==> src/rtl/vend_pkg.sv <==
// Shared types and default constants for the vending dispense controller.
// Holds the FSM state enum plus default prices, credit limit and pulse length.
package vend_pkg;

  typedef enum logic [1:0] {
    IDLE        = 2'd0,
    DISP_COFFEE = 2'd1,
    DISP_SPRITE = 2'd2
  } vend_state_t;

  localparam int DEF_COFFEE_PRICE = 1;
  localparam int DEF_SPRITE_PRICE = 2;
  localparam int DEF_MAX_CREDIT   = 3;
  localparam int DEF_DISP_CYCLES  = 4;
  localparam int CREDIT_W         = 2;

endpackage

==> src/rtl/vend_edge_det.sv <==
// Rising-edge detector: rise[i] is high in a cycle where d[i] is 1 and was 0
// at the previous clock. Ports: clk, rst_n (async low), d[N], rise[N].
module vend_edge_det #(
  parameter int N = 3
) (
  input  logic         clk,
  input  logic         rst_n,
  input  logic [N-1:0] d,
  output logic [N-1:0] rise
);

  logic [N-1:0] hist;

  always_ff @(posedge clk or negedge rst_n) begin
    if (!rst_n) hist <= '0;
    else        hist <= d;
  end

  assign rise = d & ~hist;

endmodule

==> src/rtl/vend_dispense_ctrl.sv <==
// Vending dispense controller: coin credit, per-product pending requests,
// round-robin grant and fixed-length chute pulse. Ports: clk, reset (async
// low), C/F/P event levels, led/o/credit/busy/coin_rej outputs. Optional
// coin return (R in, chg out) is built when VEND_CHANGE_EN is defined.
module vend_dispense_ctrl
  import vend_pkg::*;
#(
  parameter int COFFEE_PRICE = DEF_COFFEE_PRICE,
  parameter int SPRITE_PRICE = DEF_SPRITE_PRICE,
  parameter int MAX_CREDIT   = DEF_MAX_CREDIT,
  parameter int DISP_CYCLES  = DEF_DISP_CYCLES
) (
  input  logic       clk,
  input  logic       reset,
  input  logic       C,
  input  logic       F,
  input  logic       P,
`ifdef VEND_CHANGE_EN
  input  logic       R,
  output logic       chg,
`endif
  output logic [1:0] led,
  output logic [1:0] o,
  output logic [1:0] credit,
  output logic       busy,
  output logic       coin_rej
);

  localparam int CNT_W =
    (DISP_CYCLES > 1) ? $clog2(DISP_CYCLES) : 1;

  vend_state_t state;
  logic [1:0]  pend;
  logic [1:0]  pend_nxt;
  logic        rr_coffee;
  logic [CNT_W-1:0] cnt;

  logic [1:0]  afford;
  logic [1:0]  cand;
  logic [1:0]  gnt;
  logic        hold;
  logic        coin_ok;
  logic        rej_nxt;
  logic [3:0]  acc;
  logic [1:0]  credit_nxt;

  logic        rise_c;
  logic        rise_f;
  logic        rise_p;
  logic        ret_act;
  logic        r_start;
  logic        chg_dec;

`ifdef VEND_CHANGE_EN
  localparam int NEV = 4;
  logic [NEV-1:0] ev_in;
  logic [NEV-1:0] ev;
  assign ev_in = {R, P, F, C};
`else
  localparam int NEV = 3;
  logic [NEV-1:0] ev_in;
  logic [NEV-1:0] ev;
  assign ev_in = {P, F, C};
`endif

  vend_edge_det #(
    .N (NEV)
  ) u_edge (
    .clk   (clk),
    .rst_n (reset),
    .d     (ev_in),
    .rise  (ev)
  );

  assign rise_c = ev[0];
  assign rise_f = ev[1];
  assign rise_p = ev[2];

`ifdef VEND_CHANGE_EN
  // Return pays one credit per pulse, pulses on alternate clocks.
  assign r_start = ev[3] & (state == IDLE) & ~ret_act
                 & (credit != '0);
  assign chg_dec = r_start | (ret_act & ~chg);

  always_ff @(posedge clk or negedge reset) begin
    if (!reset) begin
      ret_act <= 1'b0;
      chg     <= 1'b0;
    end else begin
      chg <= chg_dec;
      if (r_start)
        ret_act <= 1'b1;
      else if (ret_act && chg && credit == '0)
        ret_act <= 1'b0;
    end
  end
`else
  assign ret_act = 1'b0;
  assign r_start = 1'b0;
  assign chg_dec = 1'b0;
`endif

  assign led = afford;

  always_comb begin
    afford[0] = int'(credit) >= COFFEE_PRICE;
    afford[1] = int'(credit) >= SPRITE_PRICE;
    hold      = ret_act | r_start;
    cand      = pend & afford;
    gnt       = 2'b00;
    if (state == IDLE && !hold) begin
      unique case (1'b1)
        (cand == 2'b11): gnt = rr_coffee ? 2'b01 : 2'b10;
        (cand == 2'b01): gnt = 2'b01;
        (cand == 2'b10): gnt = 2'b10;
        default:         gnt = 2'b00;
      endcase
    end
    coin_ok = rise_c & ~hold
            & (credit != CREDIT_W'(MAX_CREDIT));
    rej_nxt = rise_c & ~hold
            & (credit == CREDIT_W'(MAX_CREDIT));
    // Grant is only issued when affordable, so no underflow.
    acc = 4'(credit);
    if (coin_ok) acc = acc + 4'd1;
    if (gnt[0])  acc = acc - 4'(COFFEE_PRICE);
    if (gnt[1])  acc = acc - 4'(SPRITE_PRICE);
    if (chg_dec) acc = acc - 4'd1;
    credit_nxt = acc[1:0];
    // Unaffordable pending flags drop at grant time.
    pend_nxt = pend;
    if (r_start)
      pend_nxt = 2'b00;
    else if (state == IDLE && !ret_act)
      pend_nxt = cand & ~gnt;
    if (!hold) begin
      if (rise_f && afford[0]) pend_nxt[0] = 1'b1;
      if (rise_p && afford[1]) pend_nxt[1] = 1'b1;
    end
  end

  always_ff @(posedge clk or negedge reset) begin
    if (!reset) begin
      state     <= IDLE;
      credit    <= '0;
      pend      <= '0;
      rr_coffee <= 1'b1;
      o         <= '0;
      busy      <= 1'b0;
      cnt       <= '0;
      coin_rej  <= 1'b0;
    end else begin
      credit   <= credit_nxt;
      pend     <= pend_nxt;
      coin_rej <= rej_nxt;
      unique case (state)
        IDLE: begin
          unique case (1'b1)
            gnt[0]: begin
              state     <= DISP_COFFEE;
              o         <= 2'b01;
              busy      <= 1'b1;
              cnt       <= CNT_W'(DISP_CYCLES - 1);
              rr_coffee <= 1'b0;
            end
            gnt[1]: begin
              state     <= DISP_SPRITE;
              o         <= 2'b10;
              busy      <= 1'b1;
              cnt       <= CNT_W'(DISP_CYCLES - 1);
              rr_coffee <= 1'b1;
            end
            default: ;
          endcase
        end
        DISP_COFFEE, DISP_SPRITE: begin
          if (cnt == '0) begin
            state <= IDLE;
            o     <= '0;
            busy  <= 1'b0;
          end else begin
            cnt <= cnt - CNT_W'(1);
          end
        end
        default: state <= IDLE;
      endcase
    end
  end

endmodule

==> config.mk <==
export PLATFORM = ihp-sg13g2
export DESIGN_NAME = vend_dispense_ctrl
export DESIGN_NICKNAME = d
export VERILOG_FILES = /design/src/rtl/vend_pkg.sv /design/src/rtl/vend_edge_det.sv /design/src/rtl/vend_dispense_ctrl.sv
export SDC_FILE = /design/constraint.sdc
export NUM_CORES = 1
export LEC_CHECK = 0
export BUFFER_PORTS_ARGS = -buffer_cell sg13g2_buf_2
export CELL_PAD_IN_SITES_DETAIL_PLACEMENT = 0
export CELL_PAD_IN_SITES_GLOBAL_PLACEMENT = 1
export CORE_AREA = 20 20 83 86
export DETAILED_ROUTE_END_ITERATION = 7
export DIE_AREA = 0 0 103 106
export GPL_ROUTABILITY_DRIVEN = 0
export PLACE_DENSITY = 0.66
export SLEW_MARGIN = 20
export SYNTH_ARGS = -nofsm -noshare
export SYNTH_HDL_FRONTEND = slang
export SYNTH_HIERARCHICAL = 1
export SYNTH_SLANG_ARGS = --single-unit
==> constraint.sdc <==
create_clock -name clk -period 1.68 [get_ports clk]
set_input_delay 0.168 -clock clk [delete_from_list [all_inputs] [get_ports clk]]
set_output_delay 0.168 -clock clk [all_outputs]
set_load 0.005 [all_outputs]
* Word-level counts from Yosys, hierarchy flattened
Index checks and enable logic that the tools add are counted.
** Word-level totals
- Word-level logic and storage cells :: 69
- Flip-flop bits (word level) :: 16
** Operators by class
- $add $sub $neg :: 4
- Equal/unequal tests :: 11
- Order comparisons :: 2
- Reductions and logical operators :: 15
- Multiplexer cells :: 20
- Bitwise operators :: 7
** Operators with widths (count)
- $mux 2 :: 9
- $pmux 2 s2 :: 4
- $reduce_and 3->1 :: 3
- $eq 2x2->1 const B :: 4
- $ne 2x2->1 const B :: 4
- $reduce_bool 2->1 :: 4
- $pmux 2 s3 :: 1
- $and 2x2->2 :: 2
- $eq 2x1->1 const B :: 2
- $logic_not 2->1 :: 2
- $mux 1 :: 4
- $pmux 1 s2 :: 2
- $reduce_and 2->1 :: 2
- $reduce_or 2->1 :: 2
- $sub 2x1->2 const B :: 2
- $and 3x3->3 :: 1
- $ne 3x3->1 const B :: 1
- $not 3->3 :: 1
- $add 2x1->2 const B :: 1
- $and 1x1->1 :: 2
- $ge 2x1->1 const B :: 1
- $ge 2x2->1 const B :: 1
- $logic_and 1x1->1 :: 2
- $not 2->2 :: 1
- $sub 2x2->2 const B :: 1

* Longest topological paths before layout
Gate-level depths: netlist (run 1).
- Depth after elaboration :: 9
- Gate-level depth with buffers :: 5
- Mapped depth without buffers :: 4

* Modules after synthesis
The synthesis (run 1) kept the hierarchy.
** By module, submodules not included
- vend_dispense_ctrl :: sequential area each 636.9 um^2, times used 1, area each 1188.4 um^2, cells each 76
- vend_edge_det :: sequential area each 147.0 um^2, times used 1, area each 185.1 um^2, cells each 6

* Worst setup path after synthesis (run 1)
No wires, ideal clock.
- Kind :: register to register
- Start point :: reg credit[1]
- End point :: reg credit[0]
- Stages on the path, launching flop included :: 5
- Slack :: 0.860 ns
- Arrival time :: 0.694 ns
- Buffers on the path :: 0
- Data required time :: 1.554 ns
- Setup time :: 0.126 ns
- Cells stage by stage :: dfrbpq_1 -> a21o_1 -> and2_2 -> nand3_1 -> xor2_1
** Between the ends
- Word-level cells in the longest chain between the ends :: 8
** Ends and longest elaborated chain
- start, declared :: line vend_dispense_ctrl.sv:24 : output logic [1:0] credit,
- start signal, assigned :: line vend_dispense_ctrl.sv:153 : credit <= credit_nxt;
- $ge 2x1->1 / $ge 2x2->1 (equally long branches) :: line vend_dispense_ctrl.sv:106, vend_dispense_ctrl.sv:107
- $and 2x2->2 :: line vend_dispense_ctrl.sv:109 : cand = pend & afford;
- $eq 2x2->1, or another cell as far along :: line vend_dispense_ctrl.sv:115 : (cand == 2'b10): gnt = 2'b10;
- $pmux 2 s3 :: line vend_dispense_ctrl.sv:112 : unique case (1'b1)
- $mux 2 :: line vend_dispense_ctrl.sv:111 : if (state == IDLE && !hold) begin
- $mux 2 :: line vend_dispense_ctrl.sv:126 : if (gnt[0]) acc = acc - 4'(COFFEE_PRICE);
- $sub 2x2->2 :: line vend_dispense_ctrl.sv:127 : if (gnt[1]) acc = acc - 4'(SPRITE_PRICE);
- $mux 2 * :: line vend_dispense_ctrl.sv:127
- via acc[0] :: line vend_dispense_ctrl.sv:44 : logic [3:0] acc;
Mark *: on every way through the listed nets, which the timed path passes. The rest lies on a longest branch.
A chain may end at the register's enable or synchronous reset.

* Worst setup path in the final report (run 1)
Ends and elaborated chain as after synthesis.

==> reports/qor.txt, run 1 <==
Status -> completed
Fin nets -> 107
TritonCTS buffer count -> 5
Detailed Place HPWL -> 1650 um
WL final -> 2160 um
CTS Sinks -> 16
Largest net degree at the start of global routing -> 9
Initial core utilization -> 36.4%
Tightest Pin Transition -> 0.244 ns
Fin crit period -> 0.897 ns
Max-fanout violation count -> 0
Area grow syn2layout -> 11.6%
Initial antenna violation count -> 0
WL per Instance -> 21.6 um
Port Buffers -> 12
Largest stage delay, worst path -> 0.25 ns
DRC -> 0
Crit path capture type -> register
Syn_area_per_cell -> 16.8 um^2
Filler cells -> 248
Crit-path cells -> a21o_1, and2_2, nand3_1, xor2_1
Max frequency -> 1.12 GHz
Syn Nets -> 87
Final Max Slew Viols -> 0
VDD IR-drop max -> 5130 uV
FF-to-FF End -> credit[0]
CP max-delay cell -> dfrbpq_1
Leakage -> 0.145 uW
Max Cap Viol -> 0
WP data required -> 1.74 ns
Core Area -> 3770 um^2
First-pass GRT wire length -> 3500 um
Worst R2R Setup Slack -> 0.78 ns
Hold_sp -> C
Synth Warn # -> 4
Hold Path Depth -> 1
Setup bufs post-CTS -> 0
Fin worst setup slack -> 0.783 ns
Drt via density -> 5.89
Final Power -> 1330 uW
Reg-to-reg startpoint -> credit[1]
TritonRoute pass-1 iters -> 3
IO Pins -> 13
Die Y -> 106 um
Cells after Synth -> 82
Worst Hold Class -> input pin to register
Post-CTS sizing -> 0
FP Rows -> 16
Synth Cell Area -> 1370 um^2
Setup-failing EPs final -> 0
Clock transition at path regs -> 0.05 ns
Worst slack, placed -> 0.791 ns
Slew margin rel. -> 90.3%
Synth cell types -> 19
Post-CTS Hold Fix Bufs -> 0
CTS tree -> done
Total congestion overflow -> 0
CTS H-tree depth -> 2
Vias in the first global route -> 621
#FFs+latches synth -> 16
Power Dens Cells -> 866 nW/um^2
Critical Path Stages -> 4
Final setup TNS -> 0 ns
ANT cells -> 0
Crit-path max FO -> 8
Critical Path AT -> 0.95 ns
Chip Width -> 103 um
Core Util, Final -> 40.6%
Bufs on Longest Clock Path -> 2
Startpoint class of the critical path -> register
Worst Hold End -> u_edge/hist[0]
Routed via count -> 589
Worst-skew pair later-pin latency -> 0.18 ns
Unrepaired setup endpoints after global routing -> false
Drt first-iter violations -> 29
Final worst path period share -> 53.4%
Post-route ant nets -> 0
CTS root buf -> buf_2
Area occupied by multi-input gates -> 535 um^2
Die area -> 10900 um^2
Hold Vio Cnt, Final -> 0
Share of cells above drive strength 1 -> 22.0%
WS Path Type -> register to register
Buf/Inv on CP -> 0
Layout Skew -> 0.00140 ns
Seq/Total Area, Yosys -> 57.1%
CP top delay family -> simple AND/OR/NAND/NOR gates
Tap Count -> 0
GRT Resource Usage Total -> 3.04%
Reg2Reg Depth -> 4
FF/Latch Area -> 784 um^2
## logic make-up after synthesis
group	Yosys count	synth area share, %
buffers and inverters	9	3.96
flip-flops	16	57.1
AND/OR/NAND/NOR	31	19.8
AO/OA/AOI/OAI	25	18.1
XOR/XNOR	1	1.06
## power by group
part / switching (uW) / internal [uW] / total, uW
clock: 76.8 / 58.7 / 136
combinational: 212 / 185 / 397
sequential: 93.1 / 702 / 795
## metal layers
| metal | share of wire [%] | global-route usage [%] | routed length (um) |
|---|---|---|---|
| Metal2 | 51 | 6.94 | 1090 |
| Metal3 | 49 | 5.43 | 1050 |
| Metal4 | 0.56 | 0 | 12 |
| Metal5 | 0 | 0 | 0 |
## cell usage in the layout (no fill, tap or decap), drive strengths merged, types with 5 or more instances in the layout
master | synthesis | layout
o21ai | 15 | 15
dfrbpq | 16 | 16
nand2 | 11 | 11
buf | 2 | 20
a21oi | 5 | 5
inv | 7 | 7
## cell type report
cell class              count  share of cell area, %
multi-input cells          57                   34.9
flip-flops and latches     16                   51.1
inverters                   7                   2.49
clock buffers               5                   2.96
repair buffers             15                   8.52
## synthesized netlist by cell type
library cell / count / share of area, %
and2_2: 1 / 0.79
buf_2: 1 / 0.66
nor2_1: 2 / 1.1
a21o_1: 3 / 2.8
a221oi_1: 2 / 2.1
nand2b_1: 3 / 2.0
or2_1: 3 / 2.0
o21ai_1: 15 / 9.9
xor2_1: 1 / 1.1
dfrbpq_1: 16 / 57
nor3_1: 2 / 1.3
nand3_1: 3 / 2.0
inv_1: 7 / 2.8
buf_1: 1 / 0.53
nor2_2: 1 / 0.79
nor2b_2: 3 / 2.8
a21oi_1: 5 / 3.3
and2_1: 2 / 1.3
nand2_1: 11 / 5.8
## stage by stage
step | cells | area [um^2] | hold WS (ns)
floorplan | 82 | 1370 | 0.200
global placement | 95 | 1490 | 0.266
detailed placement | 95 | 1490 | 0.266
CTS | 100 | 1530 | 0.0701
global route | 100 | 1530 | 0.0558
finish | 100 | 1530 | 0.0800
## how the worst max path moves through the flow
stage,from,end,slack (ns)
3_3_place_gp,credit[1],credit[0],0.80
4_1_cts,credit[1],credit[0],0.78
5_1_grt,credit[1],credit[0],0.71
2_1_floorplan,credit[1],credit[0],0.86
3_5_place_dp,credit[1],credit[0],0.79
6_report,credit[1],credit[0],0.78
## state kept, by name (all words and copies together) (netlist names)
name         cells
busy             1
cnt              2
coin_rej         1
credit           2
o                2
pend             2
rr_coffee        1
state            2
u_edge/hist      3
No activity file was read; power rests on OpenSTA's default activity.
==> inputs of run 2 (changes only) <==
PLACE_DENSITY = 0.68   (was 0.66)
clock period = 0.8 ns   (was 1.68 ns; I/O delays follow)
==> run 2 against run 1 <==
The flow now finishes with violations (setup timing); combinational power grew to 2.9 times the previous value; die area stayed put; sequential share of layout area is 6.7 points lower; count of clock-buffer cells in the layout is 3 higher; worst setup slack worse by 0.80 ns; sequential power is 110% higher; critical endpoint is now o[0]; critical path type unchanged; routed wire length is 17% higher; maximum frequency is 9.7% higher; power is 140% higher; worst hold slack worse by 0.020 ns; flip-flop and latch count stayed put.
==> reports/qor.txt, run 2 (same netlist as run 1, synthesis figures left out) <==
Fin crit period -> 0.817 ns
Max reg flops -> 3
Bufs on Longest Clock Path -> 2
Reg with most FFs -> u_edge/hist
Vias in the first global route -> 697
Largest stage delay, worst path -> 0.20 ns
Worst Hold Class -> input pin to async pin
VDD IR-drop max -> 10400 uV
Hold Vio Cnt, Final -> 0
CP top delay family -> simple AND/OR/NAND/NOR gates
Max Cap Viol -> 0
Leakage -> 0.132 uW
IO Pins -> 13
Fin worst setup slack -> -0.0172 ns
Final instance area -> 1790 um^2
TritonCTS buffer count -> 5
Core Util, Final -> 47.3%
Power Dens Cells -> 1760 nW/um^2
Final worst path period share -> 102%
WHS -> 0.0595 ns
Violated checks -> setup timing
Placed instance area -> 1610 um^2
Crit-path max FO -> 4
Final setup TNS -> -0.0304 ns
Drt first-iter violations -> 38
Critical path startpoint -> pend[0]
Total congestion overflow -> 0
WL final -> 2520 um
Detailed Place HPWL -> 1890 um
Crit-path cells -> a21o_1, and2_2, nand3_1, buf_1, o21ai_1
Layout Skew -> 0.00707 ns
WP data required -> 0.86 ns
WL per Instance -> 19.8 um
Initial antenna violation count -> 0
Slew margin rel. -> 92.0%
Reg-to-reg startpoint -> pend[0]
Unrepaired setup endpoints after global routing -> true
CTS Sinks -> 16
Port Buffers -> 12
Final Power -> 3130 uW
Largest net degree at the start of global routing -> 9
Buf/Inv on CP -> 1
Share of cells above drive strength 1 -> 27.6%
Drt via density -> 5.46
ANT cells -> 0
WS Path Type -> register to register
Critical Path AT -> 0.88 ns
Filler cells -> 233
CTS root buf -> buf_2
Initial core utilization -> 36.4%
Clock transition at path regs -> 0.06 ns
Commonest non-fill, non-tap cells in the layout -> 22 x buf_2, 22 x buf_1, 15 x o21ai_1
Crit path capture type -> register
FP Rows -> 16
Max-fanout violation count -> 0
Worst-skew pair later-pin latency -> 0.19 ns
First-pass GRT wire length -> 3980 um
Max frequency -> 1.22 GHz
Die Y -> 106 um
DRC -> 0
Tap Count -> 0
Setup-failing EPs final -> 4
Area grow syn2layout -> 30.0%
Post-route ant nets -> 0
Final Max Slew Viols -> 0
Status -> complete, but fails checks
Die area -> 10900 um^2
Routed via count -> 693
CP max-delay cell -> dfrbpq_2
Chip Width -> 103 um
Tightest Pin Transition -> 0.200 ns
Core Area -> 3770 um^2
CTS H-tree depth -> 2
Startpoint class of the critical path -> register
GRT Resource Usage Total -> 3.47%
CTS tree -> done
TritonRoute pass-1 iters -> 4
Fin nets -> 131
-- run 2: cell type report --
class,instances,area [um^2],area share [%]
multi-input combinational,57,544,30.5
sequential,16,793,44.4
timing repair buffer,39,341,19.1
inverter,7,39.9,2.24
clock buffer,8,67.1,3.76
-- run 2: path summary, 6_finish.rpt --
path                                  end  slack, ns  cells past startpoint
setup reg to reg                     o[0]      -0.02                      5
hold reg to reg                  state[0]       0.30                      1
setup / recovery                     o[0]      -0.02                      5
hold / removal                       busy       0.06                      1
min in group clk                 coin_rej       0.16                      4
max in group asynchronous  u_edge/hist[1]       0.47                      2
-- run 2: layer usage --
metal | share of wire, % | vias up | wire, um | global-route usage, %
Metal3 | 46 | 2 | 1150 | 5.86
Metal4 | 0.20 | 0 | 5 | 0
Metal1 | - | 378 | - | -
Metal5 | 0 | - | 0 | 0
Metal2 | 54 | 313 | 1360 | 8.37
-- run 2: power breakdown --
group / total [uW] / internal, uW / switching, uW
combinational: 1160 / 555 / 601
sequential: 1630 / 1490 / 134
clock: 352 / 165 / 187
-- run 2: worst register-to-register path, stage delays in order, from the launching register on --
cell and delay, ns:
dfrbpq_2 0.20, a21o_1 0.11, and2_2 0.11, nand3_1 0.13
buf_1 0.10, o21ai_1 0.03
-- run 2: metrics by stage --
| step | instances | setup WS [ns] |
|---|---|---|
| after floorplan | 82 | 0.00706 |
| after global placement | 110 | -0.0220 |
| after detailed placement | 110 | -0.0295 |
| after CTS | 124 | -0.0177 |
| after global routing | 127 | -0.0920 |
| final | 127 | -0.0172 |
-- run 2: repair_timing --
action,CTS,global route
resized for setup,3,5
endpoints found under the setup margin,6,12
pin swaps,4,7
setup buffers,3,3
hold endpoints to repair,3,0
hold buffers,3,0
==> inputs of run 3 (changes only) <==
ABC_AREA = 1   (was unset)
PLACE_DENSITY = 0.67   (was 0.68)
==> run 3 against run 2 <==
Core utilization shrank 2.5 points; critical endpoint is now state[0]; global-route usage shrank 0.23 points; worst setup slack gained 0.058 ns; non-clock buffer count shrank 6; count of clock-buffer cells in the layout shrank 3; register-to-register slack gained 0.06 ns; the run now ends clean; critical path type unchanged.
==> reports/qor.txt, run 3 <==
Status -> completed
Worst-skew pair later-pin latency -> 0.19 ns
Cells after Synth -> 78
Routed via count -> 584
CTS tree -> done
WS Path Type -> register to register
Tightest Pin Transition -> 0.161 ns
Share of cells above drive strength 1 -> 44.3%
Syn_area_per_cell -> 17.2 um^2
Leakage -> 0.137 uW
Synth area leaders -> dfrbpq_1 58%, nand2_1 8.1%, nand2_2 7.3%
Drt via density -> 5.08
VDD IR-drop max -> 9750 uV
Setup-failing EPs final -> 0
IO Pins -> 13
Area leader, netlist -> dfrbpq_1
Vias in the first global route -> 615
CP max-delay cell -> dfrbpq_2
Wl on Metal2 -> 1130 um
Startpoint class of the critical path -> register
Reg2Reg Depth -> 6
Synth cell types -> 18
FF-to-FF End -> state[0]
Largest stage delay, worst path -> 0.21 ns
Routed wl Metal4 -> 18 um
First-pass GRT wire length -> 3540 um
CTS root buf -> buf_2
Max Cap Viol -> 0
Max frequency -> 1.32 GHz
TritonRoute pass-1 iters -> 4
Total congestion overflow -> 0
Fin nets -> 122
DRC -> 0
Synth cell count leaders -> 16 x dfrbpq_1, 15 x nand2_1, 9 x nand2_2, 6 x inv_2
Synth Warn # -> 4
Top layer in use -> Metal4
Crit-path cells -> nand2_2, a21oi_2, nor2_2, nand2_2, buf_1, nand2_1
Unrepaired setup endpoints after global routing -> true
Worst Hold Class -> input pin to async pin
CTS Sinks -> 16
Syn Nets -> 83
Max reg flops -> 3
WP data required -> 0.88 ns
Slew margin rel. -> 93.6%
Crit-path max FO -> 5
CTS H-tree depth -> 2
Seq/Total Area, Yosys -> 58.5%
Count leader, synth -> dfrbpq_1
Worst R2R Setup Slack -> 0.04 ns
Initial antenna violation count -> 0
Reg-to-reg startpoint -> credit[1]
Top FF cell, synth -> dfrbpq_1
Layout Skew -> 0.00625 ns
Top cell by count, worst path -> nand2_2
WL per Instance -> 19.4 um
WL final -> 2230 um
ANT cells -> 0
GRT Resource Usage Total -> 3.24%
DR WL Metal3 -> 1070 um
FP Rows -> 16
Final Max Slew Viols -> 0
Core Area -> 3770 um^2
Detailed Place HPWL -> 1630 um
WHS -> 0.0875 ns
Tap Count -> 0
Reg with most FFs -> u_edge/hist
Commonest non-fill, non-tap cells in the layout -> 19 x buf_2, 16 x buf_1, 14 x nand2_1
Crit path capture type -> register
Drt first-iter violations -> 26
Core Util, Final -> 44.9%
Hold Vio Cnt, Final -> 0
Chip Width -> 103 um
Bufs on Longest Clock Path -> 2
Area grow syn2layout -> 26.3%
Initial core utilization -> 35.5%
Max-fanout violation count -> 0
Die area -> 10900 um^2
TritonCTS buffer count -> 5
Die Y -> 106 um
Port Buffers -> 12
#FFs+latches synth -> 16
Final worst path period share -> 94.9%
Power Dens Cells -> 1770 nW/um^2
Critical Path AT -> 0.83 ns
Clock transition at path regs -> 0.05 ns
Synth Cell Area -> 1340 um^2
Post-route ant nets -> 0
Most common cell after layout, fill and taps aside -> buf_2
Share of the synthesized area in the top cell type -> 58.5%
Fin crit period -> 0.759 ns
Largest net degree at the start of global routing -> 8
-- run 3: changes by cell type in the layout (fill, tap and decap cells not counted), moves of 5 or more --
cell / change
buf_1: -6
inv_1: -5
inv_2: +6
nand2_2: +9
o21ai_1: -11
-- run 3: stage by stage --
stage          instances  area, um^2  worst slack (ns)  setup TNS, ns  power [uW]
2_1_floorplan         78        1340            0.0649              0        2230
3_3_place_gp          99        1520            0.0307              0        2580
3_5_place_dp          99        1520           0.00807              0        2600
4_1_cts              110        1630            0.0176              0        2930
5_1_grt              115        1690           -0.0175        -0.0256        3190
6_report             115        1690            0.0411              0        3000
-- run 3: layout make-up --
class	instances	area, um^2
Fill cell	242	2080
Sequential cell	16	795
Multi-Input combinational cell	52	494
Timing Repair Buffer	33	292
Inverter	9	67.1
Clock buffer	5	45.4
-- run 3: worst max-delay path: cells and delay by family (launching register included) --
kind            cells  cell delay [ns]
simple gates        4             0.24
flops               1             0.21
buf+inv             1             0.08
compound gates      1             0.11
-- run 3: worst max path at each step --
| stage | from | endpoint | cells after the start |
|---|---|---|---|
| after detailed placement | credit[1] | state[0] | 6 |
| after CTS | state[0] | state[1] | 6 |
| after floorplan | credit[1] | credit[0] | 6 |
| final | credit[1] | state[0] | 6 |
| after global placement | state[0] | state[1] | 6 |
| after global routing | credit[1] | credit[0] | 5 |
-- run 3: timing repair --
action | CTS | global route
pin swaps | 1 | 5
endpoints found under the setup margin | 3 | 7
resized for setup | 1 | 9
hold buffers | 3 | 0
setup buffers | 3 | 5
hold endpoints to repair | 3 | 0
-- run 3: cells by family (layout without fill, tap and decap cells) --
| kind of cell | Yosys count | count (layout) | synth area share [%] |
|---|---|---|---|
| flops | 16 | 16 | 58.5 |
| xor+xnor | 1 | 1 | 1.08 |
| compound gates | 9 | 9 | 6.77 |
| simple gates | 42 | 42 | 28.3 |
| buf+inv | 10 | 47 | 5.41 |
-- run 3: layer usage --
| layer | up-vias | GRT usage, % |
|---|---|---|
| Metal5 | - | 0 |
| Metal3 | 6 | 5.46 |
| Metal2 | 248 | 7.82 |
| Metal1 | 330 | - |
| Metal4 | 0 | 0 |
-- run 3: power breakdown --
part | internal (uW) | total (uW) | switching (uW)
clock | 124 | 307 | 184
combinational | 497 | 1060 | 566
sequential | 1510 | 1630 | 117
total | 2130 | 3000 | 867
